$ cat config.mk
export PLATFORM = ihp-sg13g2
export DESIGN_NAME = i_ram_load_controller_flat
export DESIGN_NICKNAME = d
export VERILOG_FILES = /design/src/rtl/i_ram_load_controller_if.sv /design/src/rtl/i_ram_load_controller.sv /design/src/flat_wrapper.sv
export SDC_FILE = /design/constraint.sdc
export NUM_CORES = 1
export LEC_CHECK = 0
export BUFFER_PORTS_ARGS = -buffer_cell sg13g2_buf_4
export CORE_MARGIN = 20
export CORE_UTILIZATION = 45
export CTS_BUF_LIST = sg13g2_buf_8
export DETAILED_ROUTE_END_ITERATION = 8
export GPL_TIMING_DRIVEN = 0
export PLACE_DENSITY = 0.74
export SLEW_MARGIN = 25
export SYNTH_ARGS = -nofsm -noshare
export SYNTH_HDL_FRONTEND = slang
export SYNTH_SLANG_ARGS = --single-unit
$ cat constraint.sdc
create_clock -name clock -period 2.4 [get_ports clock]
set_input_delay 0.12 -clock clock [delete_from_list [all_inputs] [get_ports clock]]
set_output_delay 0.12 -clock clock [all_outputs]
set_load 0.03 [all_outputs]
$ cat src/rtl/i_ram_load_controller_if.sv
// Loader bundle: byte stream, CPU fetch address and instruction RAM ports.
// slave = controller side, master = host/CPU/RAM side.
interface i_ram_load_controller_if #(
    parameter int ADDRESS_WIDTH = 10
);
    logic                     load_request;
    logic [7:0]               byte_in;
    logic                     byte_valid;
    logic                     byte_ready;
    logic [ADDRESS_WIDTH-1:0] cpu_address;
    logic [ADDRESS_WIDTH-1:0] address;
    logic [ADDRESS_WIDTH-1:0] i_ram_writing_address;
    logic [31:0]              i_ram_input;
    logic                     flag_write_i_ram;
    logic                     cpu_stall;
    logic                     load_done;
    logic                     load_error;
    logic [ADDRESS_WIDTH:0]   words_loaded;

    modport slave (
        input  load_request, byte_in, byte_valid, cpu_address,
        output byte_ready, address, i_ram_writing_address,
        output i_ram_input, flag_write_i_ram, cpu_stall,
        output load_done, load_error, words_loaded
    );

    modport master (
        output load_request, byte_in, byte_valid, cpu_address,
        input  byte_ready, address, i_ram_writing_address,
        input  i_ram_input, flag_write_i_ram, cpu_stall,
        input  load_done, load_error, words_loaded
    );
endinterface

$ cat src/rtl/i_ram_load_controller.sv
// Byte-stream program loader and I-RAM arbiter between loader and CPU fetch.
// Define I_RAM_LOADER_CHECKSUM_EN to require a trailing XOR checksum byte.
module i_ram_load_controller #(
    parameter int ADDRESS_WIDTH = 10,
    parameter int MAX_WORDS     = 1024
) (
    input logic                     clock,
    input logic                     reset,
    i_ram_load_controller_if.slave  bus
);
`ifdef I_RAM_LOADER_CHECKSUM_EN
    localparam bit CSUM_EN = 1'b1;
`else
    localparam bit CSUM_EN = 1'b0;
`endif

    typedef enum logic [2:0] {
        IDLE, COUNT_HI, COUNT_LO, DATA, WRITE, CHECK, DONE
    } state_t;

    state_t                   state_q, state_d;
    logic [15:0]              count_q, count_d;
    logic [23:0]              word_q, word_d;
    logic [1:0]               idx_q, idx_d;
    logic [ADDRESS_WIDTH-1:0] ptr_q, ptr_d;
    logic [ADDRESS_WIDTH:0]   words_q, words_d;
    logic                     err_q, err_d;
    logic [7:0]               csum_q, csum_d;
    logic                     flag_q, flag_d;
    logic                     done_q, done_d;
    logic                     stall_q, stall_d;
    logic [ADDRESS_WIDTH-1:0] waddr_q, waddr_d;
    logic [31:0]              wdata_q, wdata_d;
    logic [15:0]              count_full;
    logic                     xfer;

    assign bus.byte_ready = (state_q == COUNT_HI) || (state_q == COUNT_LO) ||
                            (state_q == DATA) || (state_q == CHECK);
    // Stalled fetch is pinned to 0 so the CPU restarts at the reset vector.
    assign bus.address    = (state_q == IDLE) ? bus.cpu_address : '0;

    assign xfer       = bus.byte_valid && bus.byte_ready;
    assign count_full = {count_q[15:8], bus.byte_in};

    always_comb begin
        state_d = state_q;
        count_d = count_q;
        word_d  = word_q;
        idx_d   = idx_q;
        ptr_d   = ptr_q;
        words_d = words_q;
        err_d   = err_q;
        csum_d  = csum_q;
        flag_d  = 1'b0;
        waddr_d = waddr_q;
        wdata_d = wdata_q;
        unique case (state_q)
            IDLE: begin
                if (bus.load_request) begin
                    state_d = COUNT_HI;
                    err_d   = 1'b0;
                    words_d = '0;
                    ptr_d   = '0;
                    idx_d   = '0;
                    csum_d  = '0;
                end
            end
            COUNT_HI: begin
                if (xfer) begin
                    count_d[15:8] = bus.byte_in;
                    csum_d        = csum_q ^ bus.byte_in;
                    state_d       = COUNT_LO;
                end
            end
            COUNT_LO: begin
                if (xfer) begin
                    count_d = count_full;
                    csum_d  = csum_q ^ bus.byte_in;
                    if (count_full == 16'd0) begin
                        state_d = CSUM_EN ? CHECK : DONE;
                    end else if (32'(count_full) > MAX_WORDS) begin
                        err_d   = 1'b1;
                        state_d = IDLE;
                    end else begin
                        state_d = DATA;
                    end
                end
            end
            DATA: begin
                if (xfer) begin
                    word_d = {word_q[15:0], bus.byte_in};
                    csum_d = csum_q ^ bus.byte_in;
                    idx_d  = idx_q + 2'd1;
                    if (idx_q == 2'd3) begin
                        state_d = WRITE;
                        flag_d  = 1'b1;
                        waddr_d = ptr_q;
                        wdata_d = {word_q, bus.byte_in};
                    end
                end
            end
            WRITE: begin
                ptr_d   = ptr_q + 1'b1;
                words_d = words_q + 1'b1;
                if (32'(words_q) + 32'd1 == 32'(count_q)) begin
                    state_d = CSUM_EN ? CHECK : DONE;
                end else begin
                    state_d = DATA;
                end
            end
            CHECK: begin
                if (xfer) begin
                    if (bus.byte_in != csum_q) begin
                        err_d = 1'b1;
                    end
                    state_d = DONE;
                end
            end
            DONE: begin
                state_d = IDLE;
            end
            default: begin
                state_d = IDLE;
            end
        endcase
        done_d  = (state_d == DONE) && !err_d;
        stall_d = (state_d != IDLE);
    end

    always_ff @(posedge clock) begin
        if (reset) begin
            state_q <= IDLE;
            count_q <= '0;
            word_q  <= '0;
            idx_q   <= '0;
            ptr_q   <= '0;
            words_q <= '0;
            err_q   <= 1'b0;
            csum_q  <= '0;
            flag_q  <= 1'b0;
            done_q  <= 1'b0;
            stall_q <= 1'b0;
            waddr_q <= '0;
            wdata_q <= '0;
        end else begin
            state_q <= state_d;
            count_q <= count_d;
            word_q  <= word_d;
            idx_q   <= idx_d;
            ptr_q   <= ptr_d;
            words_q <= words_d;
            err_q   <= err_d;
            csum_q  <= csum_d;
            flag_q  <= flag_d;
            done_q  <= done_d;
            stall_q <= stall_d;
            waddr_q <= waddr_d;
            wdata_q <= wdata_d;
        end
    end

    assign bus.i_ram_writing_address = waddr_q;
    assign bus.i_ram_input           = wdata_q;
    assign bus.flag_write_i_ram      = flag_q;
    assign bus.cpu_stall             = stall_q;
    assign bus.load_done             = done_q;
    assign bus.load_error            = err_q;
    assign bus.words_loaded          = words_q;
endmodule

$ cat src/flat_wrapper.sv
// flat-port wrapper written by rule: the top's interface ports become plain ports
module i_ram_load_controller_flat 
#(
    parameter int ADDRESS_WIDTH = 10,
    parameter int MAX_WORDS     = 1024
)
  (clock, reset, bus_load_request, bus_byte_in, bus_byte_valid, bus_cpu_address, bus_byte_ready, bus_address, bus_i_ram_writing_address, bus_i_ram_input, bus_flag_write_i_ram, bus_cpu_stall, bus_load_done, bus_load_error, bus_words_loaded);
  i_ram_load_controller_if #(.ADDRESS_WIDTH(ADDRESS_WIDTH)) bus_i ();
  input logic clock;
  input logic reset;
  input wire logic [$bits(bus_i.load_request)-1:0] bus_load_request;
  input wire logic [$bits(bus_i.byte_in)-1:0] bus_byte_in;
  input wire logic [$bits(bus_i.byte_valid)-1:0] bus_byte_valid;
  input wire logic [$bits(bus_i.cpu_address)-1:0] bus_cpu_address;
  output wire logic [$bits(bus_i.byte_ready)-1:0] bus_byte_ready;
  output wire logic [$bits(bus_i.address)-1:0] bus_address;
  output wire logic [$bits(bus_i.i_ram_writing_address)-1:0] bus_i_ram_writing_address;
  output wire logic [$bits(bus_i.i_ram_input)-1:0] bus_i_ram_input;
  output wire logic [$bits(bus_i.flag_write_i_ram)-1:0] bus_flag_write_i_ram;
  output wire logic [$bits(bus_i.cpu_stall)-1:0] bus_cpu_stall;
  output wire logic [$bits(bus_i.load_done)-1:0] bus_load_done;
  output wire logic [$bits(bus_i.load_error)-1:0] bus_load_error;
  output wire logic [$bits(bus_i.words_loaded)-1:0] bus_words_loaded;
  assign bus_i.load_request = bus_load_request;
  assign bus_i.byte_in = bus_byte_in;
  assign bus_i.byte_valid = bus_byte_valid;
  assign bus_i.cpu_address = bus_cpu_address;
  assign bus_byte_ready = bus_i.byte_ready;
  assign bus_address = bus_i.address;
  assign bus_i_ram_writing_address = bus_i.i_ram_writing_address;
  assign bus_i_ram_input = bus_i.i_ram_input;
  assign bus_flag_write_i_ram = bus_i.flag_write_i_ram;
  assign bus_cpu_stall = bus_i.cpu_stall;
  assign bus_load_done = bus_i.load_done;
  assign bus_load_error = bus_i.load_error;
  assign bus_words_loaded = bus_i.words_loaded;
  i_ram_load_controller #(.ADDRESS_WIDTH(ADDRESS_WIDTH), .MAX_WORDS(MAX_WORDS)) u_core (.clock(clock), .reset(reset), .bus(bus_i));
endmodule
# Word-level counts from Yosys, hierarchy flattened
# Index checks and enable logic that the tools add are counted.
dict set report classes {
  n_addsub 4
  magnitude_cmp 1
  n_eq_ne 12
  n_mux 31
  n_bitwise 4
  n_reduce_logical 21
}
# operator n
set ops {}
lappend ops {{$eq A32 B16 Y1} 1}
lappend ops {{$pmux W8 S2} 2}
lappend ops {{$mux W3} 8}
lappend ops {{$mux W8} 3}
lappend ops {{$pmux W11 S2} 1}
lappend ops {{$mux W10} 2}
lappend ops {{$pmux W10 S2} 1}
lappend ops {{$pmux W3 S6} 1}
lappend ops {{$gt A16 B11 Y1 const B} 1}
lappend ops {{$logic_not A16 Y1} 1}
lappend ops {{$add A11 B1 Y12 const B} 1}
lappend ops {{$reduce_and A3 Y1} 4}
lappend ops {{$add A11 B1 Y11 const B} 1}
lappend ops {{$mux W11} 1}
lappend ops {{$add A10 B1 Y10 const B} 1}
lappend ops {{$eq A3 B3 Y1 const B} 3}
lappend ops {{$ne A8 B8 Y1} 1}
lappend ops {{$xor A8 B8 Y8} 1}
lappend ops {{$mux W1} 7}
lappend ops {{$eq A3 B2 Y1 const B} 2}
lappend ops {{$mux W2} 3}
lappend ops {{$reduce_and A2 Y1} 3}
lappend ops {{$reduce_bool A2 Y1} 3}
lappend ops {{$reduce_or A3 Y1} 2}
lappend ops {{13 further kinds} 19}
dict set report word_totals {
  ff_bits 120
  input_bits 22
  output_inout_bits 68
  elab_cells 87
}

# Logic depth before layout (Yosys ltp)
# Gate-level depths: netlist of the first run.
dict set report depth {
  ltp_word 9
  mapped_depth 10
  depth_no_buf 7
}

# Worst setup path after synthesis of the first run
# OpenSTA, ideal clock, no wires.
dict set report synth_timing {
  kind {register to register}
  startpoint {reg u_core.words_q[3], in the netlist u_core.bus.words_loaded[3]}
  endpoint {reg u_core.state_q[0]}
  setup_ns 0.122
  arrival_ns 1.300
  path_slack_ns 0.978
  path_stages_with_launch 10
  period_less_slack_ns 1.422
  path_cell_list {dfrbpq_1 > buf_8 > and4_1 > buf_8 > nand4_1 > or3_1 > nand4_1 > and4_1 > o21ai_1 > nor2b_1}
}
dict set report synth_between {
  elab_chain_cells 4
}
# element line_no
set synth_rtl {}
lappend synth_rtl {{from (decl)} i_ram_load_controller.sv:26} ;# logic [ADDRESS_WIDTH:0] words_q, words_d;
lappend synth_rtl {{from (signal assigned)} i_ram_load_controller.sv:151} ;# words_q <= words_d;
lappend synth_rtl {{$add A11 B1 Y12} i_ram_load_controller.sv:105} ;# if (32'(words_q) + 32'd1 == 32'(count_q)) begin
lappend synth_rtl {{$eq A32 B16 Y1} i_ram_load_controller.sv:105}
lappend synth_rtl {{$mux W3} i_ram_load_controller.sv:105}
lappend synth_rtl {{$pmux W3 S6} i_ram_load_controller.sv:57} ;# unique case (state_q)
lappend synth_rtl {{to (signal assigned)} i_ram_load_controller.sv:146} ;# state_q <= state_d;
lappend synth_rtl {{to (decl)} i_ram_load_controller.sv:21} ;# state_t state_q, state_d;
# Every way passes these cells.
# A chain may end at the register's enable or synchronous reset.

# Worst setup path after layout of the first run
dict set report layout_timing {
  startpoint {reg u_core.state_q[2]}
  endpoint {reg u_core.wdata_q[1], in the netlist u_core.bus.i_ram_input[1]}
}
dict set report layout_between {
  elab_chain_cells 6
  elab_cells_between_ends 9
  cone_classes {eq/ne: 4; reduce/logical: 5}
}
# element line_no
set layout_rtl {}
lappend layout_rtl {{$eq A3 B1 Y1 / $eq A3 B2 Y1 (equally long branches)} i_ram_load_controller.sv:37} ;# assign bus.byte_ready = (state_q == COUNT_HI) || (state_q == COUNT_LO) ||
lappend layout_rtl {{$logic_or A1 B1 Y1 (2 in a row)} i_ram_load_controller.sv:37}
lappend layout_rtl {{$logic_or A1 B1 Y1} i_ram_load_controller.sv:38} ;# (state_q == DATA) || (state_q == CHECK);
lappend layout_rtl {{$logic_and A1 B1 Y1} i_ram_load_controller.sv:42} ;# assign xfer = bus.byte_valid && bus.byte_ready;
lappend layout_rtl {{$reduce_and A3 Y1 (no source line) (*)} n/a}
lappend layout_rtl {{to (signal assigned)} i_ram_load_controller.sv:158} ;# wdata_q <= wdata_d;
lappend layout_rtl {{to (decl)} i_ram_load_controller.sv:33} ;# logic [31:0] wdata_q, wdata_d;
# Mark *: on every way between the ends. The rest lies on a longest branch, timed or not.

==> run summary, run 1 <==
status = complete, but fails checks
failing checks = fanout limit
Hold Fails Final Rpt = 0
Yosys top cell area share = 52.9%
multiplexer share of the synthesized area = 0.163%
max-fanout violation count = 1
r2r worst-path depth = 13
Remaining DRCs = 0
fin area = 14600 µm²
n_taps = 0
most frequent cell after synthesis = nand2_1
gp weighted congestion = 0.560
CTS sink cnt = 120
post-CTS setup buffers = 0
setup tns final = 0 ns
Cells after Synth = 704
antenna-violating nets left = 0
CTS H-tree depth = 5
Max-Cap Viols = 0
fraction of final layout cells sized beyond drive strength 1 = 16.8%
I/O pin count = 90
Worst-Skew Late Latency = 0.30 ns
Pwr Density = 359 nW/µm²
Congestion Overflow GR = 0
initial drt markers = 274
hold buffer count at CTS = 0
period utilization = 76.0%
synthesized area = 11100 µm²
top_reg_cell synth = dfrbpq_1
worst-margin pin slew = 0.513 ns
DR vias = 5518
wire length per cell = 23.7 µm
top cells by instance count after synthesis = 187 x nand2_1, 120 x dfrbpq_1, 100 x a21oi_1
XOR/XNOR Fraction of Synth Area = 3.26%
PostCTS Resize Cnt = 0
top post-synthesis cells by area = dfrbpq_1 53%, nand2_1 12%, a21oi_1 8.2%, nor2_1 2.9%, o21ai_1 2.2%
Critical Path Source Type = register
FP Rows = 40
Worst VDD drop = 7.25 mV
number of global-route vias before repair = 5773
largest net degree at the start of global routing = 17
Worst EP arrival = 1.99 ns
Final setup viols = 0
fin util = 61.6%
CTS tree = built
Compound-Gate Fraction of Synth Area = 12.8%
WS Path Type = reg -> reg
achievable clock frequency = 548 MHz
fin. max-slew vios = 0
CTS clk-pin slew, worst paths = 0.02 ns
min Tclk post-route = 1.82 ns
number of port buffers = 79
core area = 23700 µm²
antenna diode count = 0
initial antenna violation count = 0
clk_skew = 0.00487 ns
Longest Clk Path Bufs = 3
Non-Filler Instances = 1001
placed cell count = 944
Simple-Gate Fraction of Synth Area = 24.8%
Tot GR Track Use = 8.37%
synthesis-stage register bit count = 120
Die Ht = 197 µm
Slew HR = 79.5%
CTS root buf = buf_8
RSZ-0062 raised after global routing = false
unique cell type count in the Yosys netlist = 35
Avg Cell Area, Syn = 15.8 µm²
die area = 38900 µm²
DR vias/cell = 5.51
area delta synth->final = 31.6%
largest family of logic cells by synthesized area = simple AND/OR/NAND/NOR gates
CP required = 2.57 ns
hpwl dp = 18.1 mm
starting density of the core = 46.8%
final wirelength = 23.8 mm
Die Wd = 197 µm
Min-Delay Path Class = in -> reg
hold path cells = 3
Yosys warning total = 1
cell taking the most area after synthesis = dfrbpq_1
CTS Buf Count = 49
DP Area = 13400 µm²
Nets = 1017
first-pass GRT wire length = 37.7 mm
Worst setup EP type = register
Lkg Pwr = 0.655 µW
DR pass1 iterations = 4
Max Fanout on Critical Path = 8
register area share after synthesis = 52.9%
==> metrics by stage <==
| step | power [µW] | hold WS [ns] | setup WS, ns |
|---|---|---|---|
| after global placement | 3050 | 0.281 | 0.908 |
| after floorplan | 2960 | 0.273 | 0.978 |
| after detailed placement | 3070 | 0.290 | 0.623 |
| after global routing | 5420 | 0.0401 | 0.445 |
| final | 5250 | 0.0416 | 0.576 |
| after CTS | 5270 | 0.0329 | 0.613 |
==> state kept, by name (all words and copies together), names as in the netlist <==
signal / cells
u_core.bus.i_ram_input: 32
u_core.ptr_q: 10
u_core.bus.words_loaded: 11
u_core.bus.load_done: 1
u_core.bus.i_ram_writing_address: 10
u_core.state_q: 3
u_core.csum_q: 8
u_core.bus.cpu_stall: 1
u_core.count_q: 16
u_core.bus.load_error: 1
u_core.idx_q: 2
u_core.word_q: 24
u_core.bus.flag_write_i_ram: 1
==> cells in the final DEF (no fill, tap or decap), drive strengths merged, types with 7 or more instances in the layout <==
| cell | netlist | routed |
|---|---|---|
| buf | 62 | 232 |
| nand2 | 187 | 187 |
| dfrbpq | 120 | 120 |
| tiehi | 1 | 120 |
| a21oi | 101 | 101 |
| nor2 | 46 | 46 |
| o21ai | 27 | 27 |
| nor2b | 21 | 21 |
| inv | 8 | 16 |
| nand3 | 16 | 16 |
| xor2 | 16 | 16 |
| a22oi | 15 | 15 |
| and2 | 14 | 14 |
| nor3 | 14 | 14 |
| xnor2 | 9 | 9 |
| nor4 | 9 | 9 |
| nand4 | 8 | 8 |
| nand2b | 7 | 7 |
==> cell type report <==
type	instances	area, µm²
fillers	1273	9100
flip-flops and latches	120	5880
multi-input cells	513	4560
repair buffers	121	1450
clock buffers	49	1160
tie cells	120	871
plain buffers	62	626
clock inverters	8	43.5
inverters	8	43.5
==> worst max-delay path, cell delays in order (launching register included) <==
cell and delay, ns:
dfrbpq_1 0.18, buf_4 0.08, buf_1 0.14, inv_1 0.09, nand2_1 0.15, or2_1 0.15
buf_4 0.08, buf_1 0.14, nor2_1 0.08, buf_2 0.13, buf_2 0.11, buf_1 0.17
nand2_1 0.10, a21oi_1 0.09
==> report_power, final <==
| part | switching [µW] | internal [µW] |
|---|---|---|
| Combinational | 193 | 108 |
| Clock | 694 | 1500 |
| Sequential | 11.8 | 2740 |
==> routing by layer <==
metal / share of wire, % / wire length, µm / vias to the layer above / GRT usage [%]
Metal1: - / - / 2918 / -
Metal2: 51 / 12100 / 2480 / 20.0
Metal3: 46 / 10900 / 116 / 13.9
Metal4: 3.0 / 709 / 4 / 0.0342
Metal5: 0.42 / 101 / - / 0.161
==> worst paths after layout <==
kind | from | endpoint | slack [ns]
max | u_core.state_q[2] | u_core.bus.i_ram_input[1] | 0.58
min | bus_byte_in[5] | u_core.count_q[5] | 0.04
max reg2reg | u_core.state_q[2] | u_core.bus.i_ram_input[1] | 0.58
min reg2reg | u_core.word_q[21] | u_core.word_q[21] | 0.29
==> logic make-up (layout without fill, tap and decap cells) <==
group / after synthesis / count (layout)
AOI/OAI and AO/OA: 150 / 150
DFF: 120 / 120
and+or+nand+nor: 337 / 337
muxes: 1 / 1
xor gates and xnor gates: 25 / 25
other: 1 / 120
buffers and inverters: 70 / 248
Power figures use the tool's default switching activity.
==> inputs of run 2 (changes only) <==
--- a/config.mk
+++ b/config.mk
@@ -5,13 +5,14 @@
 export SDC_FILE = /design/constraint.sdc
 export NUM_CORES = 1
 export LEC_CHECK = 0
+export ABC_AREA = 1
 export BUFFER_PORTS_ARGS = -buffer_cell sg13g2_buf_4
 export CORE_MARGIN = 20
 export CORE_UTILIZATION = 45
 export CTS_BUF_LIST = sg13g2_buf_8
 export DETAILED_ROUTE_END_ITERATION = 8
 export GPL_TIMING_DRIVEN = 0
-export PLACE_DENSITY = 0.74
+export PLACE_DENSITY = 0.78
 export SLEW_MARGIN = 25
 export SYNTH_ARGS = -nofsm -noshare
 export SYNTH_HDL_FRONTEND = slang
==> constraint.sdc (replaced) <==
create_clock -name clock -period 1.6 [get_ports clock]
set_input_delay 0.08 -clock clock [delete_from_list [all_inputs] [get_ports clock]]
set_output_delay 0.08 -clock clock [all_outputs]
set_load 0.03 [all_outputs]
==> run 2 against run 1 <==
  * The flow finishes with violations (fanout limit, setup timing)
  * Worst setup slack got worse by 0.62 ns
  * Sequential power up 51%
  * Maximum frequency increased by 11%
  * Global-route usage rose by 0.075 points
  * Critical path depth is 2 higher
  * Die area fell by 6.3%
  * Synthesized cell count down 9.4%
  * First-iteration DRC count up 40%
  * Combinational power increased by 41%
  * Total power rose by 50%
  * Sequential cell count unchanged
  * Largest cell class unchanged
  * Largest power group unchanged
==> run summary, run 2 <==
grt peak-use layer = Metal2
initial antenna violation count = 0
DR pass1 iterations = 5
number of global-route vias before repair = 5191
synthesized area = 10200 µm²
core area = 22200 µm²
Max Fanout on Critical Path = 4
CTS sink cnt = 120
CTS tree = built
Lkg Pwr = 0.610 µW
Avg Cell Area, Syn = 16.1 µm²
Congestion Overflow GR = 0
n_taps = 0
Nets = 963
achievable clock frequency = 609 MHz
CTS root buf = buf_8
FP Rows = 39
Yosys warning total = 1
period utilization = 103%
Hold Fails Final Rpt = 0
max reg flops = 32
first-pass GRT wire length = 34.9 mm
gp weighted congestion = 0.542
Final WS setup = -0.0426 ns
unique cell type count in the Yosys netlist = 29
area delta synth->final = 37.0%
P_sw = 1350 µW
Remaining DRCs = 0
Hold WS = 0.0163 ns
CP required = 1.76 ns
wire length per cell = 23.7 µm
WS Path Type = reg -> reg
top_reg_cell synth = dfrbpq_1
CTS H-tree depth = 5
failing checks = fanout limit, setup timing
RSZ-0062 raised after global routing = true
final wirelength = 22.5 mm
Slew HR = 87.7%
initial drt markers = 384
largest net degree at the start of global routing = 17
register area share after synthesis = 57.4%
antenna-violating nets left = 0
Worst EP arrival = 1.80 ns
Worst-Skew Late Latency = 0.30 ns
starting density of the core = 46.1%
Yosys top cell area share = 57.4%
Critical Path Source Type = register
most frequent cell after synthesis = dfrbpq_1
Net Sw Frac = 17.1%
top cells by instance count after synthesis = 120 x dfrbpq_1, 88 x inv_1, 79 x o21ai_1
DR vias = 5102
CTS clk-pin slew, worst paths = 0.02 ns
Die Wd = 191 µm
antenna diode count = 0
Pwr Density = 562 nW/µm²
Flop pwr share = 52.8%
die area = 36400 µm²
I/O pin count = 90
GR Util Metal3 = 12.8%
Final setup viols = 3
cell taking the most area after synthesis = dfrbpq_1
clk_skew = 0.0104 ns
commonest non-fill, non-tap cell in the layout = tiehi
max-fanout violation count = 1
top post-synthesis cells by area = dfrbpq_1 57%, o21ai_1 7.0%, a21oi_1 6.8%, nand2_1 5.3%, inv_1 4.7%
synthesis-stage register bit count = 120
min Tclk post-route = 1.64 ns
worst-margin pin slew = 0.307 ns
DR vias/cell = 5.39
status = complete, but fails checks
Gate power share = 5.4%
CTS Buf Count = 49
fin. max-slew vios = 0
internal power = 6540 µW
Die Ht = 191 µm
Tot GR Track Use = 8.44%
number of port buffers = 88
hpwl dp = 17.0 mm
fraction of final layout cells sized beyond drive strength 1 = 20.8%
Worst setup EP type = register
Worst VDD drop = 11.2 mV
Min-Delay Path Class = in -> reg
Cells after Synth = 638
Longest Clk Path Bufs = 3
Max-Cap Viols = 0
Metal4 usage = 0.358%
placed cell count = 876
Clk pwr share = 41.8%
Metal2 Usage GRT = 21.7%
commonest cells after routing, fill and taps aside = 120 x tiehi, 118 x dfrbpq_1, 95 x buf_4
Non-Filler Instances = 947
fin util = 63.1%
## run 2: cell types whose count changed in the layout (fill, tap and decap cells not counted), sizes merged, moves of 6 or more
cell,previous run,this run
nor4,9,3
a21oi,101,78
o21ai,27,79
buf,232,213
inv,16,97
and2,14,0
nand3,16,31
xor2,16,10
and4,6,0
nor2b,21,13
nand2,187,84
## run 2: layout make-up
class,instances,area (µm²)
buffer,34,288
clock buffer,49,1160
clock inverter,8,43.5
fill,1124,8190
inverter,89,494
multi-input combinational,393,3610
sequential,120,5880
tie,120,871
timing repair buffer,134,1690
## run 2: stage by stage
step	cell area (µm²)	total power [µW]	worst slack, ns	setup TNS [ns]
6_report	14000	7890	-0.0426	-0.0778
3_3_place_gp	12400	4580	-0.00976	-0.0122
5_1_grt	14000	8100	-0.180	-3.49
4_1_cts	14000	7900	-0.0131	-0.0241
2_1_floorplan	11100	4440	0.0276	0
3_5_place_dp	12600	4610	-0.392	-9.47
## run 2: path summary, 6_finish.rpt
check                                                  end                        from  cells past startpoint  slack, ns
worst min register to register  u_core.bus.i_ram_input[26]           u_core.word_q[18]                      2       0.29
worst min-delay path                     u_core.count_q[4]              bus_byte_in[4]                      3       0.02
worst max-delay path                  u_core.bus.load_done  u_core.bus.words_loaded[3]                     15      -0.04
worst max register to register        u_core.bus.load_done  u_core.bus.words_loaded[3]                     15      -0.04
## run 2: layer usage
| layer | up-vias | routed length [µm] |
|---|---|---|
| Metal5 | - | 41 |
| Metal4 | 6 | 890 |
| Metal3 | 132 | 9620 |
| Metal2 | 2284 | 11900 |
| Metal1 | 2680 | - |
## run 2: repair_timing
action	4_1_cts	5_1_grt
resized for setup	16	15
hold endpoints to repair	5	0
setup buffers	8	3
cloned	0	0
hold buffers	4	0
pin swaps	4	6
endpoints found under the setup margin	43	46
## run 2: power by group through the flow
stage / sequential, µW / clock [µW] / combinational (µW)
floorplan: 4200 / 0 / 242
global placement: 4200 / 0 / 383
detailed placement: 4200 / 0 / 406
CTS: 4170 / 3310 / 417
global route: 4170 / 3460 / 469
finish: 4170 / 3300 / 425
## run 2: kinds of logic (layout without fill, tap and decap cells)
logic type / count (synthesis) / in the layout / synth area share [%]
flops: 120 / 120 / 57.4
other cells: 1 / 120 / 0.0709
compound gates: 172 / 172 / 15.6
xor+xnor: 16 / 16 / 2.27
buf+inv: 124 / 314 / 7.78
simple gates: 205 / 205 / 16.9
## run 2: critical path, cell delays in order, from the launching register on
cell      delay [ns]
dfrbpq_1        0.22
inv_1           0.08
nor3_2          0.13
nand3_1         0.09
buf_4           0.10
nor3_2          0.11
nand3_1         0.17
nand2_1         0.08
nand2_2         0.05
nand2_2         0.04
nand2_2         0.05
nor2b_2         0.06
nand3_1         0.10
nand2_1         0.06
nand2_2         0.07
nor3_2          0.10
